## src/rtl/microroc_readout_pkg.sv

```systemverilog
// ----------------------------------------------------------------------------
// microroc_readout_pkg
// Shared definitions for the Microroc serial readout front-end:
//   - WORD_W                : deserialised word width (16)
//   - DEF_START_PULSE_CYCLES: default START_READOUT pulse width in clocks
//   - DEF_TIMEOUT_CYCLES    : default wait-state timeout in clocks
//   - state_t               : readout FSM state encoding
//   - left_justify()        : moves a partial word from the LSBs to the MSBs
// ----------------------------------------------------------------------------
package microroc_readout_pkg;

  localparam int WORD_W                 = 16;
  localparam int DEF_START_PULSE_CYCLES = 4;
  localparam int DEF_TIMEOUT_CYCLES     = 65535;

  typedef enum logic [2:0] {
    ST_IDLE     = 3'd0,
    ST_START    = 3'd1,
    ST_WAIT_TX  = 3'd2,
    ST_SHIFT    = 3'd3,
    ST_WAIT_END = 3'd4,
    ST_DONE     = 3'd5
  } state_t;

  // The shift register collects bits into its LSBs; a partial word of
  // nbits bits is moved up so the first received bit sits at bit 15 and the
  // unfilled LSBs are zero.
  function automatic logic [WORD_W-1:0] left_justify(input logic [WORD_W-1:0] bits,
                                                     input logic [4:0]        nbits);
    logic [4:0] amount;
    amount = 5'(WORD_W) - nbits;
    return bits << amount;
  endfunction

endpackage

```

## src/rtl/pin_sync2.sv

```systemverilog
// ----------------------------------------------------------------------------
// pin_sync2
// Two-flop synchroniser for a bundle of asynchronous input pins. All bits go
// through the same depth so pins that change together stay aligned.
// Ports:
//   i_clk   : destination clock
//   i_rst_n : asynchronous active-low reset (both stages load RST_VAL)
//   i_d     : asynchronous pin inputs
//   o_q     : synchronised outputs, 2 clocks of latency
// ----------------------------------------------------------------------------
module pin_sync2 #(
  parameter int           W       = 1,
  parameter logic [W-1:0] RST_VAL = '0
) (
  input  logic         i_clk,
  input  logic         i_rst_n,
  input  logic [W-1:0] i_d,
  output logic [W-1:0] o_q
);

  logic [W-1:0] r_meta;
  logic [W-1:0] r_sync;

  always_ff @(posedge i_clk or negedge i_rst_n) begin
    if (!i_rst_n) begin
      r_meta <= RST_VAL;
      r_sync <= RST_VAL;
    end else begin
      r_meta <= i_d;
      r_sync <= r_meta;
    end
  end

  assign o_q = r_sync;

endmodule

```

## src/rtl/microroc_readout.sv

```systemverilog
// ----------------------------------------------------------------------------
// microroc_readout
// Serial readout front-end for the Microroc ASIC RAM. A StartReadout request
// pulses START_READOUT, then DOUT is deserialised MSB first into 16-bit words
// while TRANSMITON (active low) is asserted. END_READOUT or a wait-state
// timeout finishes the readout with a one-cycle EndReadout pulse.
// Ports:
//   Clk, reset_n    : clock, asynchronous active-low reset
//   StartReadout    : one-cycle request, honoured in IDLE only
//   EndReadout      : one-cycle pulse, once per accepted request
//   START_READOUT   : pin to ASIC, high for START_PULSE_CYCLES clocks
//   TRANSMITON      : pin from ASIC, active low, asynchronous
//   DOUT            : serial data pin from ASIC, asynchronous
//   END_READOUT     : pin from ASIC, active high, asynchronous
//   MicrorocData    : last emitted word (held until the next one)
//   MicrorocData_en : one-cycle strobe for MicrorocData
//   WordCount       : words emitted in current/last readout (saturating)
//   ReadoutError    : sticky timeout / partial-word flag, cleared on start
//   dbg_state       : current FSM state (state_t encoding)
// Handshake: MicrorocData_en is a valid-only strobe. There is no ready; the
// consumer must take MicrorocData in every cycle where MicrorocData_en is 1.
// ----------------------------------------------------------------------------
module microroc_readout
  import microroc_readout_pkg::*;
#(
  parameter int START_PULSE_CYCLES = DEF_START_PULSE_CYCLES,
  parameter int TIMEOUT_CYCLES     = DEF_TIMEOUT_CYCLES
) (
  input  logic        Clk,
  input  logic        reset_n,
  input  logic        StartReadout,
  output logic        EndReadout,
  output logic        START_READOUT,
  input  logic        TRANSMITON,
  input  logic        DOUT,
  input  logic        END_READOUT,
  output logic [15:0] MicrorocData,
  output logic        MicrorocData_en,
  output logic [15:0] WordCount,
  output logic        ReadoutError,
  output logic [2:0]  dbg_state
);

  // Synchronised pins: bit 0 TRANSMITON (resets inactive high), bit 1 DOUT,
  // bit 2 END_READOUT.
  logic [2:0] w_pins_sync;
  logic       w_tx_n;
  logic       w_dout;
  logic       w_end;

  pin_sync2 #(
    .W       (3),
    .RST_VAL (3'b001)
  ) u_pin_sync2 (
    .i_clk   (Clk),
    .i_rst_n (reset_n),
    .i_d     ({END_READOUT, DOUT, TRANSMITON}),
    .o_q     (w_pins_sync)
  );

  assign w_tx_n = w_pins_sync[0];
  assign w_dout = w_pins_sync[1];
  assign w_end  = w_pins_sync[2];

  state_t             r_state;
  state_t             w_next_state;
  logic [7:0]         r_pulse_cnt;
  logic [15:0]        r_tmo;
  logic [4:0]         r_bitcnt;
  logic [WORD_W-1:0]  r_shift;
  logic [WORD_W-1:0]  r_data;
  logic               r_en;
  logic [15:0]        r_wcnt;
  logic               r_err;
  logic               r_start_pin;
  logic               r_end_pulse;

  logic               w_tmo_expired;
  logic               w_clear;
  logic               w_shift;
  logic               w_flush;
  logic               w_set_err;
  logic               w_word_full;
  logic [WORD_W-1:0]  w_shift_word;

  assign w_tmo_expired = (r_tmo == 16'(TIMEOUT_CYCLES - 1));
  assign w_shift_word  = {r_shift[WORD_W-2:0], w_dout};
  assign w_word_full   = w_shift && (r_bitcnt == 5'(WORD_W - 1));

  // Next-state and datapath control.
  always_comb begin
    w_next_state = r_state;
    w_clear      = 1'b0;
    w_shift      = 1'b0;
    w_flush      = 1'b0;
    w_set_err    = 1'b0;
    case (r_state)
      ST_IDLE: begin
        if (StartReadout) begin
          w_next_state = ST_START;
          w_clear      = 1'b1;
        end
      end
      ST_START: begin
        if (r_pulse_cnt == 8'(START_PULSE_CYCLES - 1)) w_next_state = ST_WAIT_TX;
      end
      ST_WAIT_TX: begin
        // The synced DOUT in the cycle TRANSMITON is first seen low is the
        // first data bit, so it is captured here rather than in SHIFT.
        if (!w_tx_n) begin
          w_shift      = 1'b1;
          w_next_state = ST_SHIFT;
        end else if (w_tmo_expired) begin
          w_set_err    = 1'b1;
          w_next_state = ST_DONE;
        end
      end
      ST_SHIFT: begin
        if (!w_tx_n) begin
          w_shift = 1'b1;
        end else begin
          w_next_state = ST_WAIT_END;
          if (r_bitcnt != 5'd0) begin
            w_flush   = 1'b1;
            w_set_err = 1'b1;
          end
        end
      end
      ST_WAIT_END: begin
        if (w_end) begin
          w_next_state = ST_DONE;
        end else if (w_tmo_expired) begin
          w_set_err    = 1'b1;
          w_next_state = ST_DONE;
        end
      end
      ST_DONE: w_next_state = ST_IDLE;
      default: w_next_state = ST_IDLE;
    endcase
  end

  always_ff @(posedge Clk or negedge reset_n) begin
    if (!reset_n) r_state <= ST_IDLE;
    else          r_state <= w_next_state;
  end

  always_ff @(posedge Clk or negedge reset_n) begin
    if (!reset_n) begin
      r_pulse_cnt <= '0;
      r_tmo       <= '0;
      r_bitcnt    <= '0;
      r_shift     <= '0;
      r_data      <= '0;
      r_en        <= 1'b0;
      r_wcnt      <= '0;
      r_err       <= 1'b0;
      r_start_pin <= 1'b0;
      r_end_pulse <= 1'b0;
    end else begin
      r_pulse_cnt <= (r_state == ST_START) ? r_pulse_cnt + 8'd1 : 8'd0;

      // Timeout restarts on every state change and only advances while
      // waiting on the chip.
      if (w_next_state != r_state)
        r_tmo <= '0;
      else if (r_state == ST_WAIT_TX || r_state == ST_WAIT_END)
        r_tmo <= r_tmo + 16'd1;

      if (w_clear) begin
        r_bitcnt <= '0;
        r_shift  <= '0;
      end else if (w_shift) begin
        r_shift  <= w_shift_word;
        r_bitcnt <= w_word_full ? 5'd0 : r_bitcnt + 5'd1;
      end else if (w_flush) begin
        r_bitcnt <= '0;
      end

      r_en <= w_word_full | w_flush;
      if (w_word_full)  r_data <= w_shift_word;
      else if (w_flush) r_data <= left_justify(r_shift, r_bitcnt);

      if (w_clear)
        r_wcnt <= '0;
      else if ((w_word_full || w_flush) && r_wcnt != 16'hFFFF)
        r_wcnt <= r_wcnt + 16'd1;

      if (w_clear)        r_err <= 1'b0;
      else if (w_set_err) r_err <= 1'b1;

      r_start_pin <= (w_next_state == ST_START);
      r_end_pulse <= (w_next_state == ST_DONE);
    end
  end

  assign START_READOUT   = r_start_pin;
  assign EndReadout      = r_end_pulse;
  assign MicrorocData    = r_data;
  assign MicrorocData_en = r_en;
  assign WordCount       = r_wcnt;
  assign ReadoutError    = r_err;
  assign dbg_state       = r_state;

endmodule

```

## config.mk

```make
export PLATFORM = ihp-sg13g2
export DESIGN_NAME = microroc_readout
export DESIGN_NICKNAME = d
export VERILOG_FILES = /design/src/rtl/microroc_readout_pkg.sv /design/src/rtl/pin_sync2.sv /design/src/rtl/microroc_readout.sv
export SDC_FILE = /design/constraint.sdc
export NUM_CORES = 1
export LEC_CHECK = 0
export BUFFER_PORTS_ARGS = -buffer_cell sg13g2_buf_4
export CAP_MARGIN = 20
export CORE_UTILIZATION = 35
export CTS_BUF_LIST = sg13g2_buf_8
export DETAILED_ROUTE_END_ITERATION = 6
export GPL_TIMING_DRIVEN = 0
export PLACE_DENSITY_LB_ADDON = 0.1
export SYNTH_ARGS = -nofsm -noshare
export SYNTH_HDL_FRONTEND = slang
export SYNTH_SLANG_ARGS = --single-unit
```

## constraint.sdc

```tcl
create_clock -name Clk -period 3.1 [get_ports Clk]
set_clock_uncertainty 0.1 [all_clocks]
set_input_delay 0.775 -clock Clk [delete_from_list [all_inputs] [get_ports Clk]]
set_output_delay 0.775 -clock Clk [all_outputs]
set_load 0.05 [all_outputs]
```

== After elaboration in Yosys (flattened, before gate mapping) ==
Cells that the tools add are included.
Word-level totals
  output and inout bits: 39
  logic and storage cells: 77
  register bits: 90
  input port bits: 6
Operators by class
  multiplexer cells: 33
  bitwise operators: 1
  add/sub/neg operators: 5
  shift-type cells: 1
  equality and inequality tests: 11
  reduce and logical (&&, ||, !) cells: 13
Operator list (number)
  16-bit two-way mux: 8
  16-bit by 1-bit adder with 16-bit output, second input constant: 2
  5-bit two-way mux: 4
  3-bit two-way mux: 6
  16-bit == test, second input constant: 1
  16-bit inequality test, second input constant: 1
  16-bit by 5-bit << shifter with 16-bit output: 1
  3-bit case mux with 5 select lines: 1
  1-bit two-way mux: 12
  2-bit nonzero test: 5
  8-bit by 1-bit adder with 8-bit output, second input constant: 1
  8-bit by 2-bit == test with 1-bit output, second input constant: 1
  8-bit two-way mux: 1
  3-bit by 1-bit == test with 1-bit output, second input constant: 2
  3-bit by 2-bit == test with 1-bit output, second input constant: 2
  3-bit == test, second input constant: 2
  5-bit by 1-bit adder with 5-bit output, second input constant: 1
  5-bit by 4-bit == test with 1-bit output, second input constant: 1
  5-bit nonzero test: 1
  5-bit subtractor, first input constant: 1
  3-bit zero test: 1
  3-bit inequality test: 1
  1-bit case mux with 3 select lines: 1
  3-bit nonzero test: 1
  other kinds (4): 6

== Depth between registers and ports, before layout ==
Gate-level depths: netlist of run 1.
  word-level depth: 8
  mapped depth: 9

== Hierarchy ==
From an unflattened synthesis of run 1, not the netlist that was laid out.
Second synthesis, totals
  cells, all modules: 536
  area total of the unflattened synthesis: 9202.4 µm²
Modules (own cells, without submodules)
  microroc_readout: times used 1, area an instance 8893.9 µm², cells an instance 528
  pin_sync2: times used 1, area an instance 308.4 µm², cells an instance 8

== Worst setup path before layout of run 1 ==
No wires, ideal clock.
  path type: reg2reg
  from: register r_state[1], in the netlist dbg_state[1]
  to: register r_wcnt[15], in the netlist WordCount[15]
  data arrival time: 1.390 ns
  clock period less this slack: 1.616 ns
  setup time: 0.126 ns
  cell stages (with the launch flop): 10
  setup slack: 1.484 ns
  cell sequence: dfrbpq_1 > buf_2 > nand3b_1 > buf_1 > or3_1 > a221oi_1 > buf_1 > buf_2 > nand3_1 > a21oi_1
Between the ends
  word-level cells in the longest chain between the ends: 7
  elaborated cells between the ends (all ways): 12
  those cells by class: 2 x eq/ne; 4 x mux; 6 x reduce/logical
Ends and longest elaborated chain
  from (decl): RTL line microroc_readout.sv:65  | state_t r_state;
  from (signal assigned): RTL line microroc_readout.sv:144  | else r_state <= w_next_state;
  3-bit by 2-bit == test with 1-bit output: RTL line microroc_readout.sv:97  | case (r_state)
  2-bit OR reduction (no line)
  1-bit two-way mux
  1-bit logical AND: RTL line microroc_readout.sv:88  | assign w_word_full = w_shift && (r_bitcnt == 5'(WORD_W - 1));
  1-bit logical OR: RTL line microroc_readout.sv:185  | else if ((w_word_full || w_flush) && r_wcnt != 16'hFFFF)
  1-bit logical AND: RTL line microroc_readout.sv:185
  2-bit nonzero test (no line)
  to (signal assigned): RTL line microroc_readout.sv:186  | r_wcnt <= r_wcnt + 16'd1;
  to (decl): RTL line microroc_readout.sv:73  | logic [15:0] r_wcnt;
Several ways; a longest one is shown, not always the timed one.
A chain may end at the register's enable or synchronous reset.

== Final worst setup path of run 1 ==
  from: register r_state[2], in the netlist dbg_state[2]
  to: register r_wcnt[14], in the netlist WordCount[14]
Same word-level chain as after synthesis.

==> results of run 1 <==
## power breakdown
group	switching [mW]	internal (mW)	total, mW
clock network	0.302	0.405	0.708
logic	0.652	0.533	1.19
registers	0.0596	1.78	1.84
total	1.01	2.72	3.73
## cell families after synthesis
| family | count (synthesis) | synth area share |
|---|---|---|
| and+or+nand+nor | 233 | 0.229 |
| AOI/OAI and AO/OA | 107 | 0.115 |
| DFF | 90 | 0.475 |
| buffers and inverters | 78 | 0.0647 |
| muxes | 29 | 0.0868 |
| xor gates and xnor gates | 19 | 0.0297 |
## area by class of cell
type | instances | area share
Sequential cell | 90 | 0.412
Multi-Input combinational cell | 388 | 0.399
Timing Repair Buffer | 91 | 0.0916
Buffer | 47 | 0.0402
Clock buffer | 17 | 0.0375
Inverter | 31 | 0.0160
Clock inverter | 6 | 0.00305
## through the flow
stage	hold WS, ns	std cells
floorplan	0.0836	556
detailed placement	0.0865	647
global placement	0.0845	600
finish	0.0901	670
CTS	0.0902	670
global route	0.104	670
## registers in the layout, indices dropped and copies added (netlist names), 3 cells and up
signal	count
r_bitcnt	5
MicrorocData	16
WordCount	16
u_pin_sync2.o_q	3
r_pulse_cnt	8
u_pin_sync2.r_meta	3
dbg_state	3
r_shift	16
r_tmo	16
## worst max-delay path by stage
stage,endpoint,slack [ns],depth (start not counted)
after floorplan,WordCount[15]$_DFFE_PN0P_,1.48,9
after global placement,r_shift[15]$_DFFE_PN0P_,1.10,6
after detailed placement,r_shift[3]$_DFFE_PN0P_,0.90,8
after CTS,WordCount[14]$_DFFE_PN0P_,0.97,10
after global routing,WordCount[15]$_DFFE_PN0P_,0.79,10
final,WordCount[14]$_DFFE_PN0P_,0.97,10
## per-layer routing
layer	up-vias	GRT usage
Metal5	-	0
Metal4	0	0.000454
Metal2	1972	0.157
Metal3	60	0.104
Metal1	2250	-
## cell usage after synthesis (all sizes together)
cell type,n
nor3,11
nor4,6
or2,4
a221oi,5
and4,6
a21o,14
nand3,40
and2,10
a21oi,41
mux4,14
nand2b,7
mux2,15
nand4,14
buf,47
or4,3
xor2,12
or3,5
inv,31
nor2,38
nand2,69
nor2b,4
nand3b,10
xnor2,7
a22oi,5
o21ai,42
and3,6
dfrbpq,90
## critical path, cell delays in order (launching register included)
cell and delay, ns:
dfrbpq_1 0.19, buf_4 0.08, buf_1 0.14, nor2b_1 0.28, nand2_1 0.17, a221oi_1 0.29, buf_1 0.22, buf_2 0.13
buf_1 0.18, a21oi_1 0.11, nor3_1 0.11
==> flow_metrics.env, run 1 <==
export IMPL_synth_top_cell_by_area="dfrbpq_1"
export IMPL_vias=4282
export IMPL_clock_tree_root_cell="buf_8"
export IMPL_cap_violations=0
export IMPL_antenna_diode_count=0
export IMPL_avgSynthCellArea_sq_um=16.7
export IMPL_postCtsResizedCells=0
export IMPL_min_period_over_period=0.686
export IMPL_fp_dieH_um=198
export IMPL_min_period_ns=2.13
export IMPL_grt_pass1_wl_mm=28.8
export IMPL_multi_input_area_sq_um=4270
export IMPL_wl_metal3_mm=8.26
export IMPL_ys_ff_latch=90
export IMPL_r2r_end="WordCount[14]$_DFFE_PN0P_"
export IMPL_hold_path_class="reg -> reg"
export IMPL_drv_fanout=1
export IMPL_antenna_found_initial=0
export IMPL_holdBufCountCts=0
export IMPL_grt_overflow=0
export IMPL_synthCells=556
export IMPL_cts_sinks=90
export IMPL_pre_cts_ws_ns=0.899
export IMPL_finish_instance_area_sq_um=10700
export IMPL_slew_violations=0
export IMPL_tightestPinTransition_ns=0.700
export IMPL_p_leak_nw=987
export IMPL_cp_startpoint="dbg_state[2]$_DFF_PN0_"
export IMPL_firstDrtPassIters=4
export IMPL_cts_buffer_depth=2
export IMPL_min_to="u_pin_sync2.o_q[2]$_DFF_PN0_"
export IMPL_grt_max_degree=17
export IMPL_netlist_area_leader_share=0.475
export IMPL_place_area_sq_um=10300
export IMPL_cp_arrival_ns=2.13
export IMPL_cp_start_kind="flip-flop"
export IMPL_worstSetupPathType="reg -> reg"
export IMPL_tap_cells=0
export IMPL_hpwlAfterDp_mm=13.9
export IMPL_min_path_cells=0
export IMPL_seqCellArea_sq_um=4410
export IMPL_place_gp_congestion=0.484
export IMPL_worstPathRequired_ns=3.10
export IMPL_drt_wl_total_mm=18.0
export IMPL_drt_first_iter_violations=217
export IMPL_viasPerCell=6.39
export IMPL_setup_violations=0
export IMPL_rows=42
export IMPL_layout_drive_gt1_share=0.127
export IMPL_cts_tree="done"
export IMPL_critPathCaptureType="flip-flop"
export IMPL_powerDensity_nw_per_um2=349
export IMPL_postLayoutCoreUtil=0.415
export IMPL_post_cts_setup_buffer_count=0
export IMPL_synthDistinctLibCells=35
export IMPL_ys_seq_area_frac=0.475
export IMPL_path_max_fanout=8
export IMPL_cts_max_level=4
export IMPL_wl_per_cell_um=26.9
export IMPL_num_nets_final=672
export IMPL_r2r_slack_ns=0.97
export IMPL_r2r_cells=10
export IMPL_ys_warn_count=1
export IMPL_violations="fanout limit"
export IMPL_route_detailed_drc=0
export IMPL_rsz0062_at_grt="false"
export IMPL_p_total_mw=3.73
export IMPL_syn_num_nets=562
export IMPL_synth_area_leaders="dfrbpq_1, mux4_1, nand2_1"
export IMPL_core_sq_um=25800
export IMPL_antenna_left=0
export IMPL_final_common_cell="dfrbpq_1"
export IMPL_num_fill_cells=1632
export IMPL_numCtsBuffers=17
export IMPL_port_buffers=44
export IMPL_dr_wl_metal4_um=304
export IMPL_layout_common_cells="dfrbpq_1, buf_1, nand2_1"
export IMPL_vdd_drop_max_mv=4.93
export IMPL_track_usage=0.0642
export IMPL_status="finished with violations"
export IMPL_wl_metal2_mm=9.44
export IMPL_hold_start="u_pin_sync2.r_meta[2]$_DFF_PN0_"
export IMPL_finalHoldViolCount=0
export IMPL_tns_ns=0
export IMPL_grt_pass1_vias=4462
export IMPL_syn_cell_area_sq_um=9280
export IMPL_pin_count=45
export IMPL_initial_utilization=0.360
export IMPL_fin_ws_ns=0.975
export IMPL_insertion_delay_ns=0.24
export IMPL_worstReg2RegStart="dbg_state[2]$_DFF_PN0_"
export IMPL_clk_pin_slew_ns=0.03
export IMPL_clock_fmax_ghz=0.470
export IMPL_die_w_um=198
export IMPL_highest_signal_layer="Metal4"
export IMPL_dieArea_sq_um=39100
export IMPL_area_growth_pct=15.2
export IMPL_max_slew_margin=0.721
(Power assumes the default switching activity.)
==> run 2, diff against run 1 <==
clock period = 2.1 ns   (was 3.1 ns; I/O delays follow)
==> flow_metrics.env, run 2 (synthesis results as in run 1) <==
export IMPL_path_max_fanout=8
export IMPL_antenna_left=0
export IMPL_clock_tree_root_cell="buf_8"
export IMPL_num_nets_final=675
export IMPL_cts_buffer_depth=2
export IMPL_cts_tree="done"
export IMPL_layout_drive_gt1_share=0.143
export IMPL_finish_instance_area_sq_um=10800
export IMPL_cts_sinks=90
export IMPL_slew_violations=0
export IMPL_max_slew_margin=0.857
export IMPL_powerDensity_nw_per_um2=515
export IMPL_drt_first_iter_violations=172
export IMPL_num_fill_cells=1632
export IMPL_layout_common_cells="dfrbpq_1, buf_1, nand2_1"
export IMPL_antenna_found_initial=0
export IMPL_area_growth_pct=15.9
export IMPL_cp_start_kind="flip-flop"
export IMPL_wl_per_cell_um=27.0
export IMPL_tightestPinTransition_ns=0.359
export IMPL_dr_wl_metal4_um=319
export IMPL_rsz0062_at_grt="true"
export IMPL_pin_count=45
export IMPL_grt_overflow=0
export IMPL_place_gp_congestion=0.484
export IMPL_vias=4291
export IMPL_timing_hold_ws_ns=0.0904
export IMPL_postLayoutCoreUtil=0.418
export IMPL_cts_max_level=4
export IMPL_antenna_diode_count=0
export IMPL_core_sq_um=25800
export IMPL_p_total_mw=5.54
export IMPL_dieArea_sq_um=39100
export IMPL_status="finished with violations"
export IMPL_final_common_cell="dfrbpq_1"
export IMPL_viasPerCell=6.38
export IMPL_firstDrtPassIters=4
export IMPL_drt_wl_total_mm=18.2
export IMPL_clk_pin_slew_ns=0.03
export IMPL_grt_max_degree=17
export IMPL_min_period_over_period=0.912
export IMPL_initial_utilization=0.360
export IMPL_wl_metal2_mm=9.58
export IMPL_drv_fanout=1
export IMPL_violations="fanout limit"
export IMPL_worstSetupPathType="reg -> reg"
export IMPL_dp_cells=647
export IMPL_critPathCaptureType="flip-flop"
export IMPL_clock_fmax_ghz=0.522
export IMPL_setup_violations=0
export IMPL_tap_cells=0
export IMPL_place_area_sq_um=10300
export IMPL_finalHoldViolCount=0
export IMPL_rows=42
export IMPL_insertion_delay_ns=0.23
export IMPL_route_detailed_drc=0
export IMPL_grt_pass1_wl_mm=28.8
export IMPL_wl_metal3_mm=8.26
export IMPL_hold_path_class="reg -> reg"
export IMPL_vdd_drop_max_mv=7.27
export IMPL_track_usage=0.0642
export IMPL_grt_pass1_vias=4464
export IMPL_die_w_um=198
export IMPL_cap_violations=0
export IMPL_numCtsBuffers=17
export IMPL_port_buffers=44
export IMPL_min_period_ns=1.91
export IMPL_p_leak_nw=983
export IMPL_hpwlAfterDp_mm=13.9
export IMPL_post_layout_nonfiller_instances=673
export IMPL_fp_dieH_um=198
export IMPL_worstPathRequired_ns=2.12
export IMPL_cp_arrival_ns=1.93
run 2: critical path, stage by stage (launching register included):
cell and delay (ns):
dfrbpq_1 0.19, buf_4 0.08, buf_1 0.15, nor2b_2 0.19, and2_1 0.13, buf_1 0.11
a22oi_1 0.08, buf_2 0.10, buf_1 0.15, inv_2 0.07, buf_2 0.13, nand4_1 0.14
mux2_1 0.16
run 2: stage by stage:
stage | setup slack (ns) | TNS, ns
after floorplan | 0.484 | 0
after global placement | 0.162 | 0
after detailed placement | -0.0158 | -0.0173
after CTS | 0.0264 | 0
after global routing | -0.00729 | -0.00729
final | 0.186 | 0
run 2: where the power goes:
part           switching, mW  internal, mW
clock                  0.445         0.598
sequential            0.0883          2.63
combinational          0.975         0.803
total                   1.51          4.03
run 2: final timing paths:
kind,slack (ns),end,startpoint,cells past startpoint
hold reg to reg,0.09,u_pin_sync2.o_q[2]$_DFF_PN0_,u_pin_sync2.r_meta[2]$_DFF_PN0_,0
min in group asynchronous,0.73,MicrorocData[9]$_DFFE_PN0P_,reset_n,3
setup / recovery,0.19,WordCount[5]$_DFFE_PN0P_,dbg_state[2]$_DFF_PN0_,12
hold / removal,0.09,u_pin_sync2.o_q[2]$_DFF_PN0_,u_pin_sync2.r_meta[2]$_DFF_PN0_,0
max in group asynchronous,0.83,MicrorocData[11]$_DFFE_PN0P_,reset_n,4
setup reg to reg,0.19,WordCount[5]$_DFFE_PN0P_,dbg_state[2]$_DFF_PN0_,12
run 2: what timing repair did:
| item | 4_1_cts | 5_1_grt |
|---|---|---|
| hold buffers | 0 | 0 |
| endpoints found under the setup margin | 8 | 43 |
| pin swaps | 0 | 1 |
| gates resized for setup | 2 | 9 |
| hold endpoints to repair | 0 | 0 |
| setup buffers | 0 | 3 |
run 2: cell type report:
type,count,area (sq um),area share
Timing Repair Buffer,94,1010,0.0939
Clock buffer,17,401,0.0373
Multi-Input combinational cell,388,4300,0.400
Buffer,47,432,0.0401
Sequential cell,90,4410,0.410
Clock inverter,6,32.7,0.00304
Inverter,31,171,0.0159
run 2: per-layer routing:
metal   up-vias  GRT usage  share of wire
Metal5        -          0              0
Metal4        0   0.000454          0.018
Metal3       57      0.104           0.45
Metal2     1975      0.158           0.53
Metal1     2259          -              -
